`config.mk`:
```
export PLATFORM = asap7
export DESIGN_NAME = seq_divider
export DESIGN_NICKNAME = d
export VERILOG_FILES = /design/src/rtl/div_pkg.sv /design/src/rtl/div_step.sv /design/src/rtl/seq_divider.sv
export SDC_FILE = /design/constraint.sdc
export NUM_CORES = 1
export LEC_CHECK = 0
export BUFFER_PORTS_ARGS = -buffer_cell BUFx2_ASAP7_75t_R
export CAP_MARGIN = 20
export CORE_MARGIN = 2
export CORE_UTILIZATION = 45
export CORNER = BC
export CTS_BUF_LIST = BUFx4_ASAP7_75t_R BUFx8_ASAP7_75t_R
export DETAILED_ROUTE_END_ITERATION = 12
export PLACE_DENSITY = 0.77
export SLEW_MARGIN = 20
export SYNTH_ARGS = -nofsm -noshare
export SYNTH_HDL_FRONTEND = slang
export SYNTH_SLANG_ARGS = --single-unit
```
`constraint.sdc`:
```
# times in ps, capacitances in fF
create_clock -name clk -period 400 [get_ports clk]
set_clock_uncertainty 20 [all_clocks]
set_input_delay 80 -clock clk [delete_from_list [all_inputs] [get_ports clk]]
set_output_delay 80 -clock clk [all_outputs]
set_load 3 [all_outputs]
```
`src/rtl/div_pkg.sv`:
```
// Shared definitions for the sequential restoring divider: state encoding,
// default operand widths and the divide-by-zero quotient.
package div_pkg;

  localparam int unsigned DIV_DW = 8;
  localparam int unsigned DIV_VW = 4;

  typedef enum logic [1:0] {
    DIV_IDLE = 2'd0,
    DIV_CALC = 2'd1,
    DIV_DONE = 2'd2
  } div_state_e;

  // Quotient reported when the divisor is zero.
  localparam logic [DIV_DW-1:0] DIV_DBZ_QUOT = '1;

endpackage

```
`src/rtl/div_step.sv`:
```
// One combinational restoring-division step: shift in the next dividend bit,
// conditionally subtract the divisor and emit one quotient bit.
module div_step
  import div_pkg::*;
#(
  parameter int unsigned VW = DIV_VW
) (
  input  logic [VW:0]   rem_i,
  input  logic          q_msb_i,
  input  logic [VW-1:0] divisor_i,
  output logic [VW:0]   rem_o,
  output logic          q_bit_o
);

  logic [VW+1:0] trial;
  logic [VW+1:0] diff;

  // rem_i is always below the divisor, so its top bit is zero and the
  // shifted trial value fits in VW+1 bits after either branch.
  always_comb begin
    trial   = {rem_i, q_msb_i};
    diff    = trial - (VW+2)'(divisor_i);
    q_bit_o = (trial >= (VW+2)'(divisor_i));
    rem_o   = q_bit_o ? (VW+1)'(diff) : (VW+1)'(trial);
  end

endmodule

```
`src/rtl/seq_divider.sv`:
```
// Sequential unsigned restoring divider, one quotient bit per clock, with
// valid/ready handshakes on both the operand and result sides.
module seq_divider
  import div_pkg::*;
#(
  parameter int unsigned DW = DIV_DW,
  parameter int unsigned VW = DIV_VW
) (
  input  logic          clk,
  input  logic          reset,
  input  logic          in_valid,
  output logic          in_ready,
  input  logic [DW-1:0] dividend,
  input  logic [VW-1:0] divisor,
  output logic          out_valid,
  input  logic          out_ready,
  output logic [DW-1:0] quotient,
  output logic [VW-1:0] remainder,
  output logic          div_by_zero
);

  localparam int unsigned CW = (DW > 1) ? $clog2(DW) : 1;

  div_state_e    state_q, state_d;
  logic [CW-1:0] cnt_q, cnt_d;
  logic [DW-1:0] quot_q, quot_d;
  logic [VW:0]   rem_q, rem_d;
  logic [VW-1:0] dvs_q, dvs_d;
  logic          dbz_q, dbz_d;
  logic          in_ready_q, in_ready_d;
  logic          out_valid_q, out_valid_d;

  logic [VW:0]   step_rem;
  logic          step_bit;

  div_step #(.VW(VW)) u_step (
    .rem_i     (rem_q),
    .q_msb_i   (quot_q[DW-1]),
    .divisor_i (dvs_q),
    .rem_o     (step_rem),
    .q_bit_o   (step_bit)
  );

  always_ff @(posedge clk or posedge reset) begin
    if (reset) begin
      state_q     <= DIV_IDLE;
      cnt_q       <= '0;
      quot_q      <= '0;
      rem_q       <= '0;
      dvs_q       <= '0;
      dbz_q       <= 1'b0;
      in_ready_q  <= 1'b1;
      out_valid_q <= 1'b0;
    end else begin
      state_q     <= state_d;
      cnt_q       <= cnt_d;
      quot_q      <= quot_d;
      rem_q       <= rem_d;
      dvs_q       <= dvs_d;
      dbz_q       <= dbz_d;
      in_ready_q  <= in_ready_d;
      out_valid_q <= out_valid_d;
    end
  end

  always_comb begin
    state_d = state_q;
    cnt_d   = cnt_q;
    quot_d  = quot_q;
    rem_d   = rem_q;
    dvs_d   = dvs_q;
    dbz_d   = dbz_q;

    unique case (state_q)
      DIV_IDLE: begin
        if (in_valid) begin
          if (divisor != '0) begin
            quot_d  = dividend;
            dvs_d   = divisor;
            rem_d   = '0;
            dbz_d   = 1'b0;
            cnt_d   = CW'(DW - 1);
            state_d = DIV_CALC;
          end else begin
            quot_d  = '1;
            rem_d   = '0;
            dbz_d   = 1'b1;
            state_d = DIV_DONE;
          end
        end
      end
      DIV_CALC: begin
        rem_d  = step_rem;
        quot_d = {quot_q[DW-2:0], step_bit};
        if (cnt_q == '0) begin
          state_d = DIV_DONE;
        end else begin
          cnt_d = cnt_q - CW'(1);
        end
      end
      DIV_DONE: begin
        if (out_ready) begin
          state_d = DIV_IDLE;
        end
      end
      default: state_d = DIV_IDLE;
    endcase

    // Handshake flags are registered copies of the next-state decode.
    in_ready_d  = (state_d == DIV_IDLE);
    out_valid_d = (state_d == DIV_DONE);
  end

  assign in_ready    = in_ready_q;
  assign out_valid   = out_valid_q;
  assign quotient    = quot_q;
  assign remainder   = rem_q[VW-1:0];
  assign div_by_zero = dbz_q;

endmodule

```
==> flow_metrics.py, run 1 <==
metrics = {
    "detailed_routing": {
        "firstDrtPassIters": 2,
        "vias": 1461,
        "ant_nets": 0,
        "avgRoutedWirePerCell_microns": 1.70,
        "wirelength_microns": 404,
        "vias_per_cell": 6.16,
        "drt_iter0_drc": 48,
        "drc": 0,
    },
    "critical_path": {
        "ff2ff_path_depth": 6,
        "path_delay_family": "flip-flops",
        "end_kind": "output pin",
        "cp-start-kind": "register",
        "path_max_fanout": 5,
        "r2r_setup_slack_ps": 177,
        "cp_num_buf_inv": 2,
        "crit_type": "reg -> out",
        "required_ps": 300,
        "critical-path-max-stage-delay_ps": 58,
        "cp_cell_sequence": "INVx2 -> BUFx2",
        "worstReg2RegStart": "quotient[7]",
        "slowest_stage": "DFFASRHQNx1",
        "worst_ep_arrival_time_ps": 137,
        "regToRegEndpoint": "rem_q[3]",
    },
    "timing": {
        "setup_tns_ps": 0,
        "holdWs_ps": 23.1,
        "max_freq_ghz": 4.22,
        "setup_violations": 0,
        "final_max_slew_viol_count": 0,
        "hold_violations": 0,
        "rsz0062_at_grt": "false",
        "maxSlewHeadroom_pct": 72.2,
        "period_minus_slack_ps": 237,
        "fin_crit_sh_pct": 59.2,
        "tightest_slew_ps": 88.9,
    },
    "clock_tree": {
        "postCtsHoldBufs": 0,
        "postCtsSetupBuffers": 0,
        "cts_buffers": 3,
        "clk_latency_ps": 40,
        "clkSinkCount": 24,
        "cts_resized": 0,
        "clockRootBuffer": "BUFx4",
        "cts_buffer_depth": 2,
        "clkTransAtPathRegs_ps": 19,
        "cts_tree": "done",
        "cts_max_level": 1,
    },
    "global_routing": {
        "grt_usage_pct": 4.55,
        "grt_pass1_vias": 1428,
        "grt-ovfl-total": 0,
        "grt_pass1_wl_microns": 669,
        "grt_max_degree": 25,
    },
    "logic_synthesis": {
        "syn_area_per_cell_sq_um": 0.142,
        "synthCells": 142,
        "synth_cell_type_count": 34,
        "synth-xor-area-share_pct": 0.793,
        "yosys.area_share.simple_pct": 10.9,
        "synth-main-ff-cell": "DFFASRHQNx1",
        "ys_warn_count": 1,
        "synthArstFlopShare_pct": 100,
        "synth_compound_area_share_pct": 31.5,
        "ys_ff_latch": 24,
        "synth_comb_area_leader": "compound AO/OA/AOI/OAI gates",
        "synth-seq-area-share_pct": 45.0,
        "yosys.area_share.adder_pct": 1.01,
        "syn_area_sq_um": 20.2,
    },
    "cells_and_area": {
        "antennaDiodeCount": 0,
        "drive_gt1_share_pct": 38.1,
        "regArea_sq_um": 9.10,
        "fillerInstances": 225,
        "syn2layout_area_growth_pct": 21.1,
        "nets": 207,
        "multiInputGateArea_sq_um": 8.94,
        "fin_cells": 237,
    },
    "place": {
        "routabilityCongestion": 0.525,
        "dpl.hpwl_microns": 327,
        "placed_cells": 233,
        "io_buffers": 30,
    },
    "run_status": {
        "status": "completed",
    },
    "power_and_ir_drop": {
        "power_mw": 0.621,
        "leakagePower_nw": 11.2,
        "power_density_mw_per_mm2": 25400,
        "vdd.ir_drop.worst_v": 0.00425,
    },
    "min_path": {
        "min_path_type": "reg -> reg",
        "hold_path_startpoint": "cnt_q[2]",
        "hold-path-endpoint": "cnt_q[2]",
        "timing.hold.worst_path_depth": 1,
    },
    "floorplanning": {
        "fp-row-count": 24,
        "core-area_sq_um": 43.0,
        "start_util_pct": 47.0,
        "die_w_microns": 10.7,
        "ios": 31,
        "die-area_sq_um": 115,
        "die_y_microns": 10.7,
    },
    "flow_run": {
        "cap_violations": 0,
    },
}
how the worst max path moves through the flow:
stage / start / end / slack, ps / cells past startpoint
2_1_floorplan: quotient[7] / rem_q[3] / 190 / 6
3_3_place_gp: in_valid / cnt_q[1] / 156 / 6
3_5_place_dp: in_valid / cnt_q[1] / 153 / 6
4_1_cts: rem_q[2] / remainder[2] / 162 / 2
5_1_grt: out_valid / out_valid / 159 / 2
6_report: rem_q[2] / remainder[2] / 163 / 2
layer usage:
metal / vias up / routed length (microns) / track usage (%)
M4: 20 / 47 / 2.69
M2: 803 / 134 / 8.68
M5: 0 / 16 / 1.73
M6: 0 / 0 / 0
M1: 553 / - / -
M7: - / 0 / 0
M3: 85 / 206 / 9.11
power breakdown:
group / leakage (nW) / total, mW / internal, mW / switching (mW)
clock network: 0.381 / 0.0574 / 0.0293 / 0.0280
registers: 2.85 / 0.205 / 0.154 / 0.0515
logic: 7.95 / 0.358 / 0.174 / 0.184
total: 11.2 / 0.621 / 0.358 / 0.263
area by class of cell:
| class | instances | area share (%) |
|---|---|---|
| sequential | 24 | 37.1 |
| multi-input combinational | 80 | 36.5 |
| timing repair buffer | 31 | 9.29 |
| tap | 48 | 5.71 |
| inverter | 26 | 5.12 |
| tie | 24 | 4.29 |
| clock buffer | 4 | 1.96 |
cells by family (layout without fill, tap and decap cells):
kind of cell	Yosys count	count (layout)
AOI/OAI and AO/OA	55	55
xor gates and xnor gates	1	1
adders and majority gates	1	1
buffers and inverters	37	61
DFF	24	24
other	1	24
and+or+nand+nor	23	23
cells in the final DEF, fill, tap and decap left out, types with 5 or more instances in the layout:
master       count
BUFx2           30
INVx1           21
AO21x1           8
NAND2x1          5
DFFASRHQNx1     24
AOI22x1          7
AO32x1           5
TIEHIx1         24
OA21x2          16
OA211x2          5
OAI21x1          5
worst reg2reg max path, stage delays in order, from the launching register on:
cell,delay (ps)
DFFASRHQNx1,56
AND2x2,23
FAx1,24
AOI21x1,23
OA21x2,26
AO32x1,24
OR3x2,24
state kept, by name (all words and copies together) (netlist names):
signal       cells
out_valid        1
cnt_q            3
in_ready         1
state_q          1
dvs_q            4
div_by_zero      1
quotient         8
rem_q            5
per-stage QoR:
stage	area, sq um	util, %	setup slack [ps]
global route	24.5	56.9	159
global placement	24.0	55.8	156
detailed placement	24.0	55.8	153
floorplan	21.2	-	190
CTS	24.5	56.9	162
finish	24.5	56.9	163
Yosys cell counts (2+ instances only):
library cell | n | area share [%]
NOR2x1 | 3 | 1.3
AOI22x1 | 7 | 5.0
AO21x1 | 8 | 3.5
OA21x2 | 16 | 8.1
AND3x1 | 4 | 1.7
OAI21x1 | 5 | 2.9
AND2x2 | 2 | 0.87
NAND2x1 | 5 | 2.2
INVx1 | 21 | 4.5
BUFx2 | 7 | 2.5
AO32x1 | 5 | 2.9
OR3x1 | 2 | 0.87
AO221x1 | 2 | 1.4
DFFASRHQNx1 | 24 | 45
INVx2 | 3 | 0.87
AOI21x1 | 4 | 2.3
OA211x2 | 5 | 2.9
BUFx3 | 3 | 1.3
Power figures use the tool's default switching activity.
==> run 2, diff against run 1 <==
ABC_AREA = 1   (was default)
PLACE_DENSITY = 0.79   (was 0.77)
clock period = 210 ps   (was 400 ps; I/O delays follow)
==> flow_metrics.py, run 2 <==
metrics = {
    "logic_synthesis": {
        "synth_cell_type_count": 27,
        "synthCells": 171,
        "yosys.area.top_type": "DFFASRHQNx1",
        "synth.most_common_cell": "INVx1",
        "synth-seq-area-share_pct": 40.4,
        "ys_top_cells_by_count": "31 x INVx1, 24 x DFFASRHQNx1, 22 x NOR2x1",
        "synth-main-ff-cell": "DFFASRHQNx1",
        "ys_ff_latch": 24,
        "ys_top_cells_by_area": "DFFASRHQNx1 40%, NOR2x1 8.6%, OAI21x1 7.3%, INVx1 6.0%, NAND2x1 5.1%",
        "syn_area_sq_um": 22.5,
        "synthArstFlopShare_pct": 100,
        "synth_top_area_share_pct": 40.4,
        "syn_area_per_cell_sq_um": 0.132,
        "ys_warn_count": 1,
    },
    "critical_path": {
        "slowest_stage": "DFFASRHQNx1",
        "worst_ep_arrival_time_ps": 212,
        "cp_num_buf_inv": 3,
        "path_max_fanout": 8,
        "path_delay_family": "flip-flops",
        "end_kind": "register",
        "cp-start-kind": "register",
        "cp_cell_sequence": "INVx1 -> NAND2x1 -> INVx1 -> FAx1 -> INVx1 -> OAI21x1 -> NAND2x1 -> OAI21x1",
        "crit_type": "reg -> reg",
        "required_ps": 217,
        "critical-path-max-stage-delay_ps": 47,
        "timing.critical_path.mode_cell": "INVx1",
    },
    "place": {
        "placed_cell_area_sq_um": 27.1,
        "routabilityCongestion": 0.530,
        "dpl.hpwl_microns": 346,
        "io_buffers": 30,
    },
    "detailed_routing": {
        "wirelength_microns": 426,
        "ant_nets": 0,
        "vias_per_cell": 5.49,
        "drt_iter0_drc": 32,
        "vias": 1591,
        "avgRoutedWirePerCell_microns": 1.47,
        "drc": 0,
        "firstDrtPassIters": 3,
    },
    "clock_tree": {
        "clockRootBuffer": "BUFx4",
        "clkSinkCount": 24,
        "clk_latency_ps": 40,
        "cts_resized": 0,
        "cts_max_level": 1,
        "cts_buffers": 3,
        "cts_buffer_depth": 2,
        "cts_tree": "done",
        "clkTransAtPathRegs_ps": 20,
    },
    "timing": {
        "hold_violations": 0,
        "rsz0062_at_grt": "true",
        "setup_violations": 0,
        "holdWs_ps": 3.89,
        "period_minus_slack_ps": 205,
        "final_max_slew_viol_count": 0,
        "fin_crit_sh_pct": 97.4,
        "max_freq_ghz": 4.89,
        "maxSlewHeadroom_pct": 78.7,
        "tightest_slew_ps": 68.2,
    },
    "cells_and_area": {
        "largest_reg_flops": 8,
        "drive_gt1_share_pct": 32.9,
        "antennaDiodeCount": 0,
        "layout_common_cells": "39 x BUFx2, 31 x INVx1, 24 x DFFASRHQNx1, 24 x TIEHIx1, 22 x NOR2x1",
        "layout_commonest_cell": "BUFx2",
        "syn2layout_area_growth_pct": 26.9,
        "nets": 258,
        "fillerInstances": 279,
        "stdcell_area_sq_um": 28.5,
    },
    "floorplanning": {
        "die-area_sq_um": 123,
        "die_y_microns": 11.1,
        "ios": 31,
        "fp-row-count": 25,
        "start_util_pct": 47.8,
        "core-area_sq_um": 47.0,
        "die_w_microns": 11.1,
    },
    "power_and_ir_drop": {
        "switching_share_pct": 46.4,
        "seqPwrFrac_pct": 27.0,
        "vdd.ir_drop.worst_v": 0.00919,
        "clkPwrFrac_pct": 6.3,
        "leakagePower_nw": 13.9,
        "power_density_mw_per_mm2": 51000,
        "power_mw": 1.46,
        "p_int_mw": 0.779,
        "power_frac_comb_pct": 66.7,
        "p_switching_mw": 0.676,
    },
    "global_routing": {
        "grt_pass1_vias": 1531,
        "grt_usage_pct": 4.33,
        "grt_max_degree": 17,
        "grt_pass1_wl_microns": 691,
        "grt-ovfl-total": 0,
    },
    "run_status": {
        "status": "completed",
    },
    "flow_run": {
        "cap_violations": 0,
    },
    "min_path": {
        "min_path_type": "in -> async",
    },
}
## run 2: final timing paths
path                                  start     endpoint  slack (ps)  cells past startpoint
worst min-delay path                  reset     cnt_q[0]           4                      3
max in group asynchronous             reset  quotient[7]         115                      4
worst max register to register     dvs_q[0]     rem_q[4]           5                      8
worst max-delay path               dvs_q[0]     rem_q[4]           5                      8
worst min register to register     cnt_q[1]     cnt_q[1]          22                      1
min in group clk                dividend[5]  quotient[5]           5                      4
## run 2: cells by family after synthesis
group / after synthesis / synth area share (%)
AND/OR/NAND/NOR: 53 / 22.1
other: 1 / 0.194
buffers and inverters: 45 / 11.0
adder cells (fa/ha/maj): 1 / 0.907
XOR/XNOR: 8 / 5.77
AO/OA/AOI/OAI: 39 / 19.6
flip-flops: 24 / 40.4
## run 2: worst register-to-register path, stage delays in order, from the launching register on
cell and delay [ps]:
DFFASRHQNx1 47, INVx1 12, NAND2x1 14, INVx1 10, FAx1 20, INVx1 11
OAI21x1 30, NAND2x1 16, OAI21x1 12
## run 2: routing by layer
layer	vias to the layer above	routed length (microns)	track usage, %
M6	0	0	0
M4	21	37	1.70
M3	72	197	8.00
M2	858	161	9.34
M1	640	-	-
M7	-	0	0
M5	0	29	2.25
## run 2: final cells by class
cell class                      count  area, sq um  area share [%]
Clock buffer                        3        0.306            1.07
Clock inverter                      1       0.0729           0.255
Inverter                           36         1.74            6.08
Multi-Input combinational cell    101         10.9            38.1
Sequential cell                    24         9.10            31.9
Tap cell                           50         1.46            5.11
Tie cell                           24         1.05            3.68
Timing Repair Buffer               51         3.95            13.8
## run 2: repair_timing
action | 4_1_cts | 5_1_grt
setup endpoints to repair | 2 | 4
hold endpoints to repair | 16 | 0
hold buffers | 9 | 0
setup buffers | 1 | 3
pin swaps | 1 | 4
## run 2: metrics by stage
step	std cells	TNS [ps]	worst slack, ps	utilization (%)
2_1_floorplan	194	0	2.48	-
3_3_place_gp	273	0	5.68	57.6
3_5_place_dp	273	0	3.44	57.6
4_1_cts	287	0	1.63	60.2
5_1_grt	290	-4.03	-2.59	60.7
6_report	290	0	5.39	60.7
## run 2: power groups by stage
stage | sequential, mW | clock (mW) | combinational, mW
floorplan | 0.384 | 0 | 0.826
global placement | 0.404 | 0 | 0.934
detailed placement | 0.406 | 0 | 0.939
CTS | 0.398 | 0.0938 | 0.959
global route | 0.399 | 0.0988 | 1.02
finish | 0.392 | 0.0924 | 0.970
==> run 3, diff against run 2 <==
ABC_AREA = default   (was 1)
PLACE_DENSITY = 0.8   (was 0.79)
==> flow_metrics.py, run 3 (synthesis gave the netlist of run 1 again) <==
metrics = {
    "cells_and_area": {
        "largest_reg_flops": 8,
        "layout_common_cells": "41 x BUFx2, 24 x DFFASRHQNx1, 24 x TIEHIx1, 21 x INVx1, 16 x OA21x2",
        "layout_commonest_cell": "BUFx2",
        "syn2layout_area_growth_pct": 28.4,
        "nets": 227,
        "antennaDiodeCount": 0,
        "fin_util_pct": 60.3,
        "stdcell_area_sq_um": 26.0,
        "fin_cells": 256,
        "fillerInstances": 226,
        "drive_gt1_share_pct": 43.8,
    },
    "detailed_routing": {
        "firstDrtPassIters": 2,
        "m3_wirelength_microns": 211,
        "drc": 0,
        "ant_nets": 0,
        "drt_iter0_drc": 28,
        "avgRoutedWirePerCell_microns": 1.66,
        "vias_per_cell": 6.11,
        "vias": 1563,
        "wl_m4_microns": 35,
        "m2_length_microns": 151,
        "wirelength_microns": 424,
    },
    "critical_path": {
        "worst_ep_arrival_time_ps": 225,
        "end_kind": "register",
        "cp-start-kind": "register",
        "ff2ff_path_depth": 7,
        "r2r_setup_slack_ps": 2,
        "required_ps": 226,
        "crit_type": "reg -> reg",
        "regToRegEndpoint": "rem_q[3]",
        "path_max_fanout": 5,
        "worstReg2RegStart": "dvs_q[0]",
    },
    "timing": {
        "tightest_slew_ps": 56.9,
        "final_max_slew_viol_count": 0,
        "setup_tns_ps": 0,
        "setup_violations": 0,
        "setup_slack_ps": 1.61,
        "maxSlewHeadroom_pct": 82.2,
        "max_freq_ghz": 4.80,
        "holdWs_ps": 1.21,
        "fin_crit_sh_pct": 99.2,
        "rsz0062_at_grt": "true",
        "hold_violations": 0,
        "period_minus_slack_ps": 208,
    },
    "floorplanning": {
        "fp-row-count": 24,
        "core-area_sq_um": 43.0,
        "die-area_sq_um": 115,
        "start_util_pct": 47.0,
        "die_y_microns": 10.7,
        "die_w_microns": 10.7,
        "ios": 31,
    },
    "flow_run": {
        "cap_violations": 0,
    },
    "power_and_ir_drop": {
        "seqPwrFrac_pct": 31.8,
        "vdd.ir_drop.worst_v": 0.00756,
        "power_mw": 1.21,
        "leakagePower_nw": 12.3,
        "p_switching_mw": 0.509,
        "p_int_mw": 0.706,
        "power_frac_comb_pct": 61.2,
        "clkPwrFrac_pct": 6.9,
        "power_density_mw_per_mm2": 46800,
        "switching_share_pct": 41.9,
    },
    "clock_tree": {
        "clkTransAtPathRegs_ps": 18,
        "postCtsSetupBuffers": 0,
        "clkSinkCount": 24,
        "cts_buffer_depth": 2,
        "clockRootBuffer": "BUFx4",
        "cts_buffers": 3,
        "cts_tree": "done",
        "cts_max_level": 1,
        "clk_latency_ps": 40,
        "cts_resized": 0,
    },
    "place": {
        "dpl.hpwl_microns": 342,
        "place_ws_ps": 2.38,
        "placed_cell_area_sq_um": 24.9,
        "io_buffers": 30,
        "placed_cells": 242,
        "routabilityCongestion": 0.517,
    },
    "global_routing": {
        "grt_usage_pct": 4.52,
        "grt_max_degree": 25,
        "grt_pass1_wl_microns": 669,
        "grt-ovfl-total": 0,
        "grt_pass1_vias": 1512,
    },
    "run_status": {
        "status": "completed",
    },
    "min_path": {
        "min_path_type": "in -> async",
    },
}
==> run 3: cell types whose count changed in the layout (fill, tap and decap cells not counted), moves of 3 or more <==
cell	previous run	this run
OA211x2	0	5
NAND2x1	13	5
OAI21x1	14	5
INVx1	31	21
AOI21x1	9	4
XOR2x2	5	0
AND2x2	6	2
NOR2x1	22	3
NAND2x2	4	1
OA21x2	2	16
AOI22x1	0	7
==> run 3: repair_timing <==
action,in CTS,in global routing
hold buffers,11,0
setup endpoints to repair,0,3
endpoints found under the hold margin,11,0
==> run 3: layer usage <==
metal / share of wire, % / GRT usage, %
M2: 36 / 8.81
M3: 50 / 9.39
M4: 8.3 / 1.86
M5: 5.9 / 1.92
M6: 0 / 0
M7: 0 / 0
==> run 3: how the worst max path moves through the flow <==
stage,from,end,slack (ps)
after floorplan,quotient[7],rem_q[3],0.3
after detailed placement,dvs_q[0],rem_q[3],2
after global routing,dvs_q[0],rem_q[3],-6
final,dvs_q[0],rem_q[3],2
after global placement,dvs_q[0],rem_q[3],6
after CTS,dvs_q[0],rem_q[3],0.4
==> run 3: cell type report <==
type	count	area, sq um	share of cell area (%)
Timing Repair Buffer	51	3.92	15.1
Clock buffer	3	0.306	1.18
Tap cell	48	1.40	5.39
Inverter	26	1.25	4.83
Tie cell	24	1.05	4.04
Sequential cell	24	9.10	35.0
Multi-Input combinational cell	80	8.94	34.4
==> run 3: critical path, cell delays in order (launching register included) <==
cell	delay (ps)
DFFASRHQNx1	44
INVx1	10
AND2x2	18
FAx1	22
AOI21x1	20
OA21x2	27
AO32x1	21
OR3x2	23
==> run 3: power by group through the flow <==
stage               clock (mW)  sequential [mW]  combinational, mW
finish                  0.0841            0.387              0.744
global route            0.0910            0.392              0.781
CTS                     0.0859            0.388              0.749
detailed placement           0            0.394              0.742
global placement             0            0.390              0.738
floorplan                    0            0.383              0.613
